**src/rtl/alu_mc_pkg.sv**
```systemverilog
// Shared opcode map, FSM state type and flag helper for the multi-cycle ALU.
package alu_pkg;

   localparam int OPW = 5;

   localparam logic [OPW-1:0] OP_PASSD = 5'b00000;
   localparam logic [OPW-1:0] OP_ADD   = 5'b00001;
   localparam logic [OPW-1:0] OP_ADC   = 5'b00010;
   localparam logic [OPW-1:0] OP_SUB   = 5'b00011;
   localparam logic [OPW-1:0] OP_AND   = 5'b00100;
   localparam logic [OPW-1:0] OP_OR    = 5'b00101;
   localparam logic [OPW-1:0] OP_XOR   = 5'b00110;
   localparam logic [OPW-1:0] OP_INC   = 5'b00111;
   localparam logic [OPW-1:0] OP_DEC   = 5'b01000;
   localparam logic [OPW-1:0] OP_COM   = 5'b01001;
   localparam logic [OPW-1:0] OP_LSR   = 5'b01010;
   localparam logic [OPW-1:0] OP_CP    = 5'b01011;
   localparam logic [OPW-1:0] OP_ROR   = 5'b01100;
   localparam logic [OPW-1:0] OP_NEG   = 5'b01101;
   localparam logic [OPW-1:0] OP_ASR   = 5'b01110;
   localparam logic [OPW-1:0] OP_SWAP  = 5'b01111;
   localparam logic [OPW-1:0] OP_MUL   = 5'b10000;
   localparam logic [OPW-1:0] OP_DIV   = 5'b10001;
   localparam logic [OPW-1:0] OP_PASSA = 5'b11110;

   typedef enum logic {IDLE = 1'b0, RUN = 1'b1} state_e;

   // Signed overflow of r = a + b, given the sign bits (pass ~b for subtraction).
   function automatic logic add_ovf(input logic a, input logic b, input logic r);
      return (a == b) && (r != a);
   endfunction

endpackage

```
**src/rtl/alu_mc_muldiv_iter.sv**
```systemverilog
// Iterative W-cycle engine: unsigned shift-add multiply and restoring divide.
// The accept edge only loads operands; W further edges each do one step.
// hi/lo present the next-state values so the caller can capture them on the
// same edge as the final iteration (done is high during that last cycle).
module alu_muldiv_iter
   import alu_pkg::*;
#(
   parameter int W = 8
) (
   input  logic         clk,
   input  logic         rst,
   input  logic         start,
   input  logic         is_div,
   input  logic [W-1:0] op_a,      // multiplicand / dividend
   input  logic [W-1:0] op_b,      // multiplier / divisor
   output logic         busy,
   output logic         done,
   output logic [W-1:0] hi,
   output logic [W-1:0] lo,
   output logic         div_zero
);

   localparam int CW = (W > 2) ? $clog2(W) : 1;
   localparam logic [CW-1:0] CNT_ONE = CW'(1);

   state_e        state;
   logic [CW-1:0] cnt;
   logic          div_r;
   logic [W-1:0]  acc;    // partial product high half / partial remainder
   logic [W-1:0]  qr;     // multiplier shifting out / quotient shifting in
   logic [W-1:0]  m;      // multiplicand / divisor
   logic [W:0]    sum;
   logic [W:0]    trial;
   logic [W-1:0]  acc_nx;
   logic [W-1:0]  qr_nx;

   // One iteration step; a zero divisor always "fits" so quotient fills with ones
   always_comb begin
      sum   = {1'b0, acc} + {1'b0, m};
      trial = {acc, qr[W-1]} - {1'b0, m};
      if (div_r) begin
         if (!trial[W] || div_zero) begin
            acc_nx = trial[W-1:0];
            qr_nx  = {qr[W-2:0], 1'b1};
         end else begin
            acc_nx = {acc[W-2:0], qr[W-1]};
            qr_nx  = {qr[W-2:0], 1'b0};
         end
      end else if (qr[0]) begin
         acc_nx = sum[W:1];
         qr_nx  = {sum[0], qr[W-1:1]};
      end else begin
         acc_nx = {1'b0, acc[W-1:1]};
         qr_nx  = {acc[0], qr[W-1:1]};
      end
   end

   // IDLE/RUN sequencing and datapath registers
   always_ff @(posedge clk) begin
      if (rst) begin
         state    <= IDLE;
         cnt      <= '0;
         div_r    <= 1'b0;
         div_zero <= 1'b0;
         acc      <= '0;
         qr       <= '0;
         m        <= '0;
      end else if (state == IDLE) begin
         if (start) begin
            state    <= RUN;
            cnt      <= CW'(W - 1);
            div_r    <= is_div;
            div_zero <= is_div && (op_b == '0);
            acc      <= '0;
            qr       <= is_div ? op_a : op_b;
            m        <= is_div ? op_b : op_a;
         end
      end else begin
         acc <= acc_nx;
         qr  <= qr_nx;
         cnt <= cnt - CNT_ONE;
         if (cnt == '0) state <= IDLE;
      end
   end

   assign busy = (state == RUN);
   assign done = busy && (cnt == '0);
   assign hi   = acc_nx;
   assign lo   = qr_nx;

endmodule

```
**src/rtl/alu_mc.sv**
```systemverilog
// Multi-cycle ALU top: single-cycle ops, flag registers and result mux;
// MUL/DIV are delegated to the iterative engine.
module alu_mc
   import alu_pkg::*;
#(
   parameter int W = 8
) (
   input  logic           clk,
   input  logic           rst,
   input  logic           en_alu,
   input  logic [OPW-1:0] aluop,
   input  logic [W-1:0]   RD,
   input  logic [W-1:0]   RA,
   output logic           busy,
   output logic           done,
   output logic [W-1:0]   out,
   output logic [W-1:0]   hi,
   output logic           cy,
   output logic           zy,
   output logic           nf,
   output logic           vf
);

   localparam logic [W-1:0] ONE = W'(1);

   logic         is_md;
   logic         accept;
   logic         eng_done;
   logic         eng_dz;
   logic [W-1:0] eng_hi;
   logic [W-1:0] eng_lo;
   logic         div_op_r;
   logic [W-1:0] s_out;
   logic         s_cy;
   logic         s_vf;
   logic [W:0]   sum;

   assign is_md  = (aluop == OP_MUL) || (aluop == OP_DIV);
   assign accept = en_alu && !busy;

   alu_muldiv_iter #(.W(W)) u_muldiv (
      .clk      (clk),
      .rst      (rst),
      .start    (accept && is_md),
      .is_div   (aluop == OP_DIV),
      .op_a     (RD),
      .op_b     (RA),
      .busy     (busy),
      .done     (eng_done),
      .hi       (eng_hi),
      .lo       (eng_lo),
      .div_zero (eng_dz)
   );

   // Single-cycle result, carry and overflow for the current opcode
   always_comb begin
      s_out = '0;
      s_cy  = 1'b0;
      s_vf  = 1'b0;
      sum   = '0;
      case (aluop)
         OP_PASSD: s_out = RD;
         OP_ADD: begin
            sum   = {1'b0, RD} + {1'b0, RA};
            s_out = sum[W-1:0];
            s_cy  = sum[W];
            s_vf  = add_ovf(RD[W-1], RA[W-1], s_out[W-1]);
         end
         OP_ADC: begin
            sum   = {1'b0, RD} + {1'b0, RA} + {{W{1'b0}}, cy};
            s_out = sum[W-1:0];
            s_cy  = sum[W];
            s_vf  = add_ovf(RD[W-1], RA[W-1], s_out[W-1]);
         end
         OP_SUB: begin
            s_out = RD - RA;
            s_cy  = (RD < RA);
            s_vf  = add_ovf(RD[W-1], ~RA[W-1], s_out[W-1]);
         end
         OP_AND: s_out = RD & RA;
         OP_OR:  s_out = RD | RA;
         OP_XOR: s_out = RD ^ RA;
         OP_INC: begin
            sum   = {1'b0, RD} + {1'b0, ONE};
            s_out = sum[W-1:0];
            s_cy  = sum[W];
            s_vf  = !RD[W-1] && s_out[W-1];
         end
         OP_DEC: begin
            s_out = RD - ONE;
            s_cy  = (RD == '0);
            s_vf  = RD[W-1] && !s_out[W-1];
         end
         OP_COM: s_out = ~RD;
         OP_LSR: begin
            s_out = {1'b0, RD[W-1:1]};
            s_cy  = RD[0];
         end
         OP_CP: begin
            s_out = RD;
            s_cy  = (RD != RA);
         end
         OP_ROR: begin
            s_out = {cy, RD[W-1:1]};
            s_cy  = RD[0];
         end
         OP_NEG: begin
            s_out = '0 - RD;
            s_cy  = (RD != '0);
            s_vf  = RD[W-1] && s_out[W-1];
         end
         OP_ASR: begin
            s_out = {RD[W-1], RD[W-1:1]};
            s_cy  = cy;
         end
         OP_SWAP:  s_out = {RD[W/2-1:0], RD[W-1:W/2]};
         OP_PASSA: s_out = RA;
         default: ;
      endcase
   end

   // Result/flag registers: update only on a single-cycle accept or engine finish
   always_ff @(posedge clk) begin
      if (rst) begin
         out      <= '0;
         hi       <= '0;
         cy       <= 1'b0;
         zy       <= 1'b1;
         nf       <= 1'b0;
         vf       <= 1'b0;
         done     <= 1'b0;
         div_op_r <= 1'b0;
      end else begin
         done <= 1'b0;
         if (accept && !is_md) begin
            out  <= s_out;
            hi   <= '0;
            cy   <= s_cy;
            zy   <= (s_out == '0);
            nf   <= s_out[W-1];
            vf   <= s_vf;
            done <= 1'b1;
         end else if (eng_done) begin
            out  <= eng_lo;
            hi   <= eng_hi;
            cy   <= div_op_r ? eng_dz : (eng_hi != '0);
            zy   <= (eng_lo == '0);
            nf   <= eng_lo[W-1];
            vf   <= 1'b0;
            done <= 1'b1;
         end
         if (accept && is_md) div_op_r <= (aluop == OP_DIV);
      end
   end

endmodule

```
**config.mk**
```make
export PLATFORM = asap7
export DESIGN_NAME = alu_mc
export DESIGN_NICKNAME = d
export VERILOG_FILES = /design/src/rtl/alu_mc_pkg.sv /design/src/rtl/alu_mc_muldiv_iter.sv /design/src/rtl/alu_mc.sv
export SDC_FILE = /design/constraint.sdc
export NUM_CORES = 1
export LEC_CHECK = 0
export BUFFER_PORTS_ARGS = -buffer_cell BUFx2_ASAP7_75t_R
export CORE_MARGIN = 1
export CORE_UTILIZATION = 30
export CORNER = TC
export CTS_CLUSTER_SIZE = 12
export DETAILED_ROUTE_END_ITERATION = 7
export SLEW_MARGIN = 10
export SYNTH_ARGS = -nofsm -noshare
export SYNTH_HDL_FRONTEND = slang
export SYNTH_SLANG_ARGS = --single-unit
```
**constraint.sdc**
```tcl
# times in ps, capacitances in fF
create_clock -name clk -period 954 [get_ports clk]
set_input_delay 47.7 -clock clk [delete_from_list [all_inputs] [get_ports clk]]
set_output_delay 47.7 -clock clk [all_outputs]
set_load 2 [all_outputs]
```
* Word level (Yosys, flattened, before mapping) *
Index checks and enable logic that the tools add are counted.

word-level totals
  flip-flop bits (word level) = 52
  input port bits = 24
  output and inout bits = 22
  word-level logic and storage cells = 122

operators by class
  $add $sub $neg = 9
  order comparisons = 1
  eq/ne operators = 25
  multiplexer cells = 33
  bitwise logic cells = 6
  reductions and logical operators = 33

operators by type and width
  operator                                                                number
  8-bit case mux with 16 select lines                                     1
  8-bit two-way mux                                                       13
  5-bit by 4-bit equality test with 1-bit output (second input constant)  8
  8-bit zero test                                                         4
  5-bit by 3-bit equality test with 1-bit output (second input constant)  4
  8-bit by 8-bit adder with 9-bit output                                  2
  8-bit nonzero test                                                      2
  5-bit equality test (second input constant)                             3
  1-bit two-way mux                                                       15
  1-bit logical AND                                                       11
  5-bit by 2-bit equality test with 1-bit output (second input constant)  2
  8-bit by 1-bit adder with 9-bit output (second input constant)          1
  9-bit by 1-bit adder with 9-bit output                                  1
  1-bit case mux with 9 select lines                                      1
  9-bit by 8-bit subtractor with 9-bit output                             1
  8-bit bitwise AND                                                       1
  8-bit < comparator                                                      1
  8-bit inequality test                                                   1
  8-bit NOT                                                               1
  8-bit OR                                                                1
  1-bit by 8-bit subtractor with 8-bit output (first input constant)      1
  8-bit by 1-bit subtractor with 8-bit output (second input constant)     1
  8-bit subtractor                                                        1
  8-bit bitwise XOR                                                       1
  15 further kinds                                                        29

* Longest topological paths before layout *
Gate-level depths: netlist of run 1.

  word-level depth = 9
  depth in mapped cells = 16
  mapped depth without buffers = 14

* Cells and area by module *
A second synthesis of run 1 with hierarchy kept.

second synthesis, totals
  cell total of the unflattened synthesis = 821
  area total of the unflattened synthesis = 92.641 um^2

modules (own cells, without submodules)
  module           instances  cells an instance  area an instance (um^2)
  alu_mc           1          471                51.744
  alu_muldiv_iter  1          350                40.897

* Worst setup path after synthesis of run 1 *
OpenSTA, ideal clock, no wires.

  path type = in2reg
  start = input port RD[0]
  end = register out[7]
  arrival = 466.5 ps
  data required time = 933.4 ps
  path slack = 466.9 ps
  stages on the path = 16
  buffers on the path = 2
  path through = BUFx2 -> BUFx2 -> INVx1 -> AND2x2 -> FAx1 -> INVx1 -> FAx1 -> OR2x2 -> AOI221x1 -> AO221x1 -> OA211x2 -> XNOR2x2 -> AOI211x1 -> OA211x2 -> OA21x2 -> NOR2x1

on the way
  word-level cells in the longest chain between the ends = 4

ends and longest elaborated chain
  what                                    RTL line                    source
  start, declared                         alu_mc.sv:12                input logic [W-1:0] RD,
  8-bit by 8-bit adder with 9-bit output  alu_mc.sv:64, alu_mc.sv:70
  9-bit by 1-bit adder with 9-bit output  alu_mc.sv:70                sum = {1'b0, RD} + {1'b0, RA} + {{W{1'b0}}, cy};
  8-bit case mux with 16 select lines *   alu_mc.sv:61                case (aluop)
  8-bit two-way mux *                     alu_mc.sv:135               if (accept && !is_md) begin
  end signal, assigned                    alu_mc.sv:136               out <= s_out;
  end signal, assigned                    alu_mc.sv:144               out <= eng_lo;
  end, declared                           alu_mc.sv:16                output logic [W-1:0] out,

Mark *: on every way between the ends. The rest lies on a longest branch, timed or not.
A chain may end at the register's enable or synchronous reset.

* Worst setup path after layout of run 1 *
  start = register u_muldiv.state, in the netlist u_muldiv.busy
  end = register vf

on the way
  word-level cells in the longest chain between the ends = 4

ends and longest elaborated chain
  what                                                            RTL line                  source
  start, declared                                                 alu_mc_muldiv_iter.sv:26  state_e state;
  start signal, assigned                                          alu_mc_muldiv_iter.sv:61  state <= IDLE;
  start signal, assigned                                          alu_mc_muldiv_iter.sv:70  state <= RUN;
  start signal, assigned                                          alu_mc_muldiv_iter.sv:82  if (cnt == '0) state <= IDLE;
  1-bit zero test                                                 alu_mc.sv:39              assign accept = en_alu && !busy;
  1-bit logical AND                                               alu_mc.sv:39
  1-bit logical AND                                               alu_mc.sv:135
  1-bit two-way mux / 2-bit nonzero test (equally long branches)  -
  end signal, assigned                                            alu_mc.sv:141             vf <= s_vf;
  end, declared                                                   alu_mc.sv:21              output logic vf

Several ways; a longest one is shown, not always the timed one.

==> impl_metrics.tcl, run 1 <==
set metrics [dict create \
    grt_pass1_wl_mm 3.69 \
    routed_via_density 8.36 \
    wl_mm 2.46 \
    synth_top_flop_cell "DFFHQNx1" \
    synth.avg_cell_area_um2 0.116 \
    fin_crit_ps 484 \
    worst_pin_slew_ps 223 \
    p_sw_frac 0.337 \
    drt-initial-drc-count 192 \
    powerDensity_nw_per_um2 1830 \
    io_pins 46 \
    critical_path_arrival_ps 533 \
    slowest_stage "DFFHQNx1" \
    worstHoldPathCells 2 \
    fin_setup_tns_ps 0 \
    cp_common_cell "AO21x1" \
    netlist_instances 809 \
    cts_tree "done" \
    ff2ff_path_depth 8 \
    status "finished, final reports clean" \
    cts_sinks 50 \
    finalClockSkew_ps 4.01 \
    placedCellCount 913 \
    critPathKind "reg2reg" \
    synth_area_um2 93.8 \
    yosys_warnings 1 \
    slew_viol_final 0 \
    wire_per_inst_um 2.68 \
    p_leak_nw 89.2 \
    cp-start-kind "flop" \
    critical_path.top_delay_family "compound AO/OA/AOI/OAI gates" \
    cts_hold_buf 0 \
    p_comb_frac 0.383 \
    critPathBufInv 1 \
    core_um2 309 \
    final_cells 921 \
    end_kind "flop" \
    cts_resized 0 \
    final_area_um2 95.9 \
    place.gp.congestion 0.613 \
    start_util 0.304 \
    cts_root_buffer "BUFx4" \
    wl_m3_mm 1.19 \
    dpl_cell_area_um2 94.8 \
    cap_violations 0 \
    path_max_fanout 22 \
    final_util 0.310 \
    ir_drop_uv 878 \
    synth_nets 839 \
    dieHeight_um 19.7 \
    rsz0062_at_grt "no" \
    grt_util_all_layers 0.0742 \
    fmax_mhz 2070 \
    crit_path_cell_trace "INVx1 > AND2x2 > AO21x1 > OAI22x1 > NOR2x1 > OAI21x1 > AO21x1 > OA211x2" \
    rows 65 \
    via_count 7701 \
    drc 0 \
    synth-seq-cells 50 \
    port_buffers 45 \
    die_x_um 19.7 \
    dp_hpwl_mm 1.86 \
    grt_max_degree 29 \
    final_antenna_net_count 0 \
    gr-total-overflow 0 \
    numCtsBuffers 5 \
    htreeDepth 2 \
    p_seq_frac 0.377 \
    async_reset_ff_frac 0 \
    clk_latency_ps 60 \
    cp.depth 8 \
    p_switching_w 0.0000590 \
    nets 820 \
    seq_area_frac_synth 0.155 \
    p_clk_frac 0.240 \
    total_power_w 0.000175 \
    clk_pin_slew_ps 29 \
    final_cell_mix "68 x AO21x1, 67 x INVx1, 56 x AND2x2" \
    drive_above_1_share 0.394 \
    relSlewSlack 0.304 \
    hold_viol_final 0 \
    wl_m2_um 972 \
    clk_path_buf_depth 2 \
    setup_viol 0 \
    ys_types 53 \
    diodes 0 \
    min_path_type "in2reg" \
    grt_pass1_vias 6557 \
    final_common_cell "AO21x1" \
    firstDrtPassIters 4 \
    area_growth_pct 2.19 \
    dr_wl_m4_um 258 \
    die-area_um2 387 \
    period_share 0.507 \
    cpPeakStageDelay_ps 129 \
    p_int_w 0.000116 \
    required_ps 1003 \
    cts_setup_buffers 0 \
]
==> worst reg2reg max path, stage delays in order, from the launching register on <==
cell      delay (ps)
DFFHQNx1         129
INVx1            116
AND2x2            71
AO21x1            57
OAI22x1           28
NOR2x1            20
OAI21x1           10
AO21x1            19
OA211x2           25
==> synth_stat cells (4+ instances only) <==
cell,instances,area share
OAI22x1,9,0.014
XNOR2x2,38,0.065
BUFx6f,8,0.012
OR4x1,12,0.013
AO222x2,4,0.0075
INVx1,67,0.031
AND4x1,22,0.024
AO21x1,68,0.063
AOI211x1,12,0.022
FAx1,6,0.013
AO22x1,10,0.014
AOI21x1,6,0.0075
BUFx2,48,0.037
BUFx4f,4,0.0050
BUFx3,10,0.0093
OA221x2,4,0.0099
OR3x1,42,0.039
AND2x2,56,0.052
AOI221x1,6,0.013
AND4x2,4,0.0050
OA22x2,14,0.022
DFFHQNx1,50,0.16
AO32x1,7,0.0087
INVx2,4,0.0025
OA211x2,36,0.045
NOR2x1,41,0.038
XOR2x2,12,0.021
NOR3x1,7,0.012
OA21x2,41,0.045
AND5x1,6,0.0075
MAJx2,14,0.020
OR2x2,16,0.015
NAND2x1,40,0.037
OAI21x1,14,0.017
AND3x1,26,0.024
OR5x1,7,0.0087
NAND3x1,4,0.0068
AO221x1,11,0.017
==> kinds of logic after synthesis <==
kind of cell,share of synthesized area
AND/OR/NAND/NOR,0.289
AO/OA/AOI/OAI,0.332
buffers and inverters,0.0996
XOR/XNOR,0.0911
flip-flops,0.155
adder cells (fa/ha/maj),0.0326
==> worst paths after layout <==
| path | startpoint | end | slack [ps] |
|---|---|---|---|
| max | u_muldiv.busy$_SDFF_PP0_ | vf$_SDFFE_PP0P_ | 470 |
| min | RA[7] | u_muldiv.m[7]$_SDFFE_PP0P_ | 32 |
| max reg2reg | u_muldiv.busy$_SDFF_PP0_ | vf$_SDFFE_PP0P_ | 470 |
| min reg2reg | out[3]$_SDFFE_PP0P_ | out[3]$_SDFFE_PP0P_ | 69 |
==> final cells by class <==
type / count / area [µm²]
clock inverter: 1 / 0.0729
sequential: 50 / 14.6
multi-input combinational: 616 / 69.9
clock buffer: 7 / 1.02
inverter: 72 / 3.24
timing repair buffer: 45 / 3.28
tap: 130 / 3.79
fill: 1438 / 213
==> state kept, by name, summed over array words and instances, names as in the netlist <==
register,cells
cy,1
done,1
hi,8
out,8
u_muldiv.acc,8
u_muldiv.busy,1
u_muldiv.cnt,3
u_muldiv.div_r,1
u_muldiv.div_zero,1
u_muldiv.m,8
u_muldiv.qr,8
vf,1
zy,1
==> through the flow <==
step	hold slack, ps	setup WS, ps
final	32.0	470
after global routing	28.5	451
after CTS	30.8	474
after detailed placement	69.9	442
after global placement	68.8	450
after floorplan	66.7	467
==> power groups by stage <==
stage | sequential (W) | clock (W) | combinational (W)
after floorplan | 0.0000675 | 0 | 0.0000605
after global placement | 0.0000687 | 0 | 0.0000667
after detailed placement | 0.0000687 | 0 | 0.0000666
after CTS | 0.0000660 | 0.0000428 | 0.0000667
after global routing | 0.0000661 | 0.0000443 | 0.0000695
final | 0.0000660 | 0.0000421 | 0.0000671
==> metal layers <==
layer | global-route usage | vias to the layer above | part of all wire
M1 | - | 2874 | -
M2 | 0.183 | 4198 | 0.39
M3 | 0.149 | 580 | 0.48
M4 | 0.0155 | 47 | 0.10
M5 | 0.0105 | 2 | 0.017
M6 | 0 | 0 | 0
M7 | 0 | - | 0
Power figures use the tool's default switching activity.
==> run 2, diff against run 1 <==
==> constraint.sdc (replaced) <==
# times in ps, capacitances in fF
create_clock -name clk -period 470 [get_ports clk]
set_input_delay 23.5 -clock clk [delete_from_list [all_inputs] [get_ports clk]]
set_output_delay 23.5 -clock clk [all_outputs]
set_load 2 [all_outputs]
==> run 2 against run 1 <==
  * Count of clock-buffer cells in the layout decreased by 1
  * Cell area increased by 1.9%
  * Global-route usage is 0.24 points higher
  * Via count is 2.5% higher
  * Critical path type unchanged
  * Largest cell class unchanged
==> impl_metrics.tcl, run 2 (synthesized netlist as in run 1, its figures left out) <==
set metrics [dict create \
    cts_sinks 50 \
    powerDensity_nw_per_um2 3480 \
    firstDrtPassIters 4 \
    critical_path_arrival_ps 496 \
    grt.busiest_layer "M2" \
    finalClockSkew_ps 4.43 \
    drc 0 \
    gr-usage-m2 0.191 \
    r2r-start "u_muldiv.m[0]$_SDFFE_PP0P_" \
    final_antenna_net_count 0 \
    setup_slack_ps 17.9 \
    cts_root_buffer "BUFx4" \
    dp_hpwl_mm 1.93 \
    wire_per_inst_um 2.67 \
    fin_crit_ps 452 \
    area_growth_pct 4.09 \
    p_leak_nw 92.6 \
    placedCellCount 937 \
    status "finished, final reports clean" \
    io_pins 46 \
    ir_drop_uv 1180 \
    clk_pin_slew_ps 29 \
    worstHoldStart "RA[7]" \
    gr-total-overflow 0 \
    required_ps 514 \
    setup.worst_path.end "cy$_SDFFE_PP0P_" \
    grt_pass1_vias 6802 \
    ff2ff_path_depth 14 \
    worst_pin_slew_ps 139 \
    final_cell_mix "68 x AO21x1, 67 x INVx1, 56 x AND2x2" \
    place.gp.congestion 0.634 \
    clk_path_buf_depth 2 \
    drt-initial-drc-count 226 \
    fillers 1476 \
    final_util 0.316 \
    die_x_um 19.7 \
    r2r_slack_ps 18 \
    cts_tree "done" \
    final_cells 945 \
    grt_max_degree 28 \
    gr-usage-m3 0.150 \
    port_buffers 45 \
    core_um2 309 \
    total_power_w 0.000340 \
    reg2reg_to "cy$_SDFFE_PP0P_" \
    critPathKind "reg2reg" \
    slew_viol_final 0 \
    nets 844 \
    via_count 7893 \
    fmax_mhz 2210 \
    post-place-ws_ps 21.7 \
    cp-start-kind "flop" \
    relSlewSlack 0.567 \
    grt_util_all_layers 0.0766 \
    rows 65 \
    grt_pass1_wl_mm 3.80 \
    cts_resized 0 \
    die-area_um2 387 \
    cap_violations 0 \
    crit_start "u_muldiv.m[0]$_SDFFE_PP0P_" \
    end_kind "flop" \
    rsz0062_at_grt "no" \
    drive_above_1_share 0.412 \
    diodes 0 \
    hold_viol_final 0 \
    fin_setup_tns_ps 0 \
    clk_latency_ps 60 \
    cts_setup_buffers 0 \
    routed_via_density 8.35 \
    final_common_cell "AO21x1" \
    setup_viol 0 \
    period_share 0.962 \
    wl_mm 2.53 \
    htreeDepth 2 \
    start_util 0.304 \
    cts_hold_buf 0 \
    min_path_type "in2reg" \
    path_max_fanout 5 \
    numCtsBuffers 5 \
    gr-usage-m4 0.0171 \
    dieHeight_um 19.7 \
]
run 2: layout make-up:
cell class | count | area, µm² | share of cell area
multi-input combinational | 616 | 69.9 | 0.716
sequential | 50 | 14.6 | 0.149
clock inverter | 2 | 0.146 | 0.00149
clock buffer | 6 | 0.627 | 0.00642
tap | 130 | 3.79 | 0.0388
timing repair buffer | 69 | 5.38 | 0.0551
inverter | 72 | 3.24 | 0.0331
run 2: power breakdown:
part	internal, W	leakage, nW	switching (W)	total [W]
Clock	0.0000251	0.887	0.0000424	0.0000675
Sequential	0.000130	11.0	0.00000323	0.000133
Combinational	0.0000642	80.7	0.0000751	0.000139
Total	0.000219	92.6	0.000121	0.000340
run 2: how the worst min path moves through the flow:
stage / end / depth (start not counted)
6_report: u_muldiv.m[7]$_SDFFE_PP0P_ / 2
5_1_grt: u_muldiv.m[7]$_SDFFE_PP0P_ / 2
4_1_cts: u_muldiv.m[7]$_SDFFE_PP0P_ / 2
3_5_place_dp: out[3]$_SDFFE_PP0P_ / 2
3_3_place_gp: out[3]$_SDFFE_PP0P_ / 2
2_1_floorplan: u_muldiv.m[7]$_SDFFE_PP0P_ / 1
run 2: critical path, cell delays in order (launching register included):
cell,delay (ps)
DFFHQNx1,69
OA22x2,37
OR3x1,29
AND2x2,20
INVx1,12
FAx1,26
MAJx2,37
MAJx2,31
MAJx2,29
MAJx2,27
OR3x1,36
AND5x1,30
AND4x1,17
AO21x1,21
AOI221x1,15
run 2: layer usage:
layer	routed length, µm	share of wire	vias up
M2	1010	0.40	4367
M3	1190	0.47	546
M7	0	0	-
M4	276	0.11	54
M1	-	-	2924
M6	1	0.00040	0
M5	55	0.022	2
run 2: metrics by stage:
stage | hold slack, ps | instance area, µm²
floorplan | 42.9 | 93.8
global placement | 72.9 | 96.9
detailed placement | 70.6 | 96.9
CTS | 7.53 | 97.6
global route | 6.38 | 97.6
finish | 8.63 | 97.6
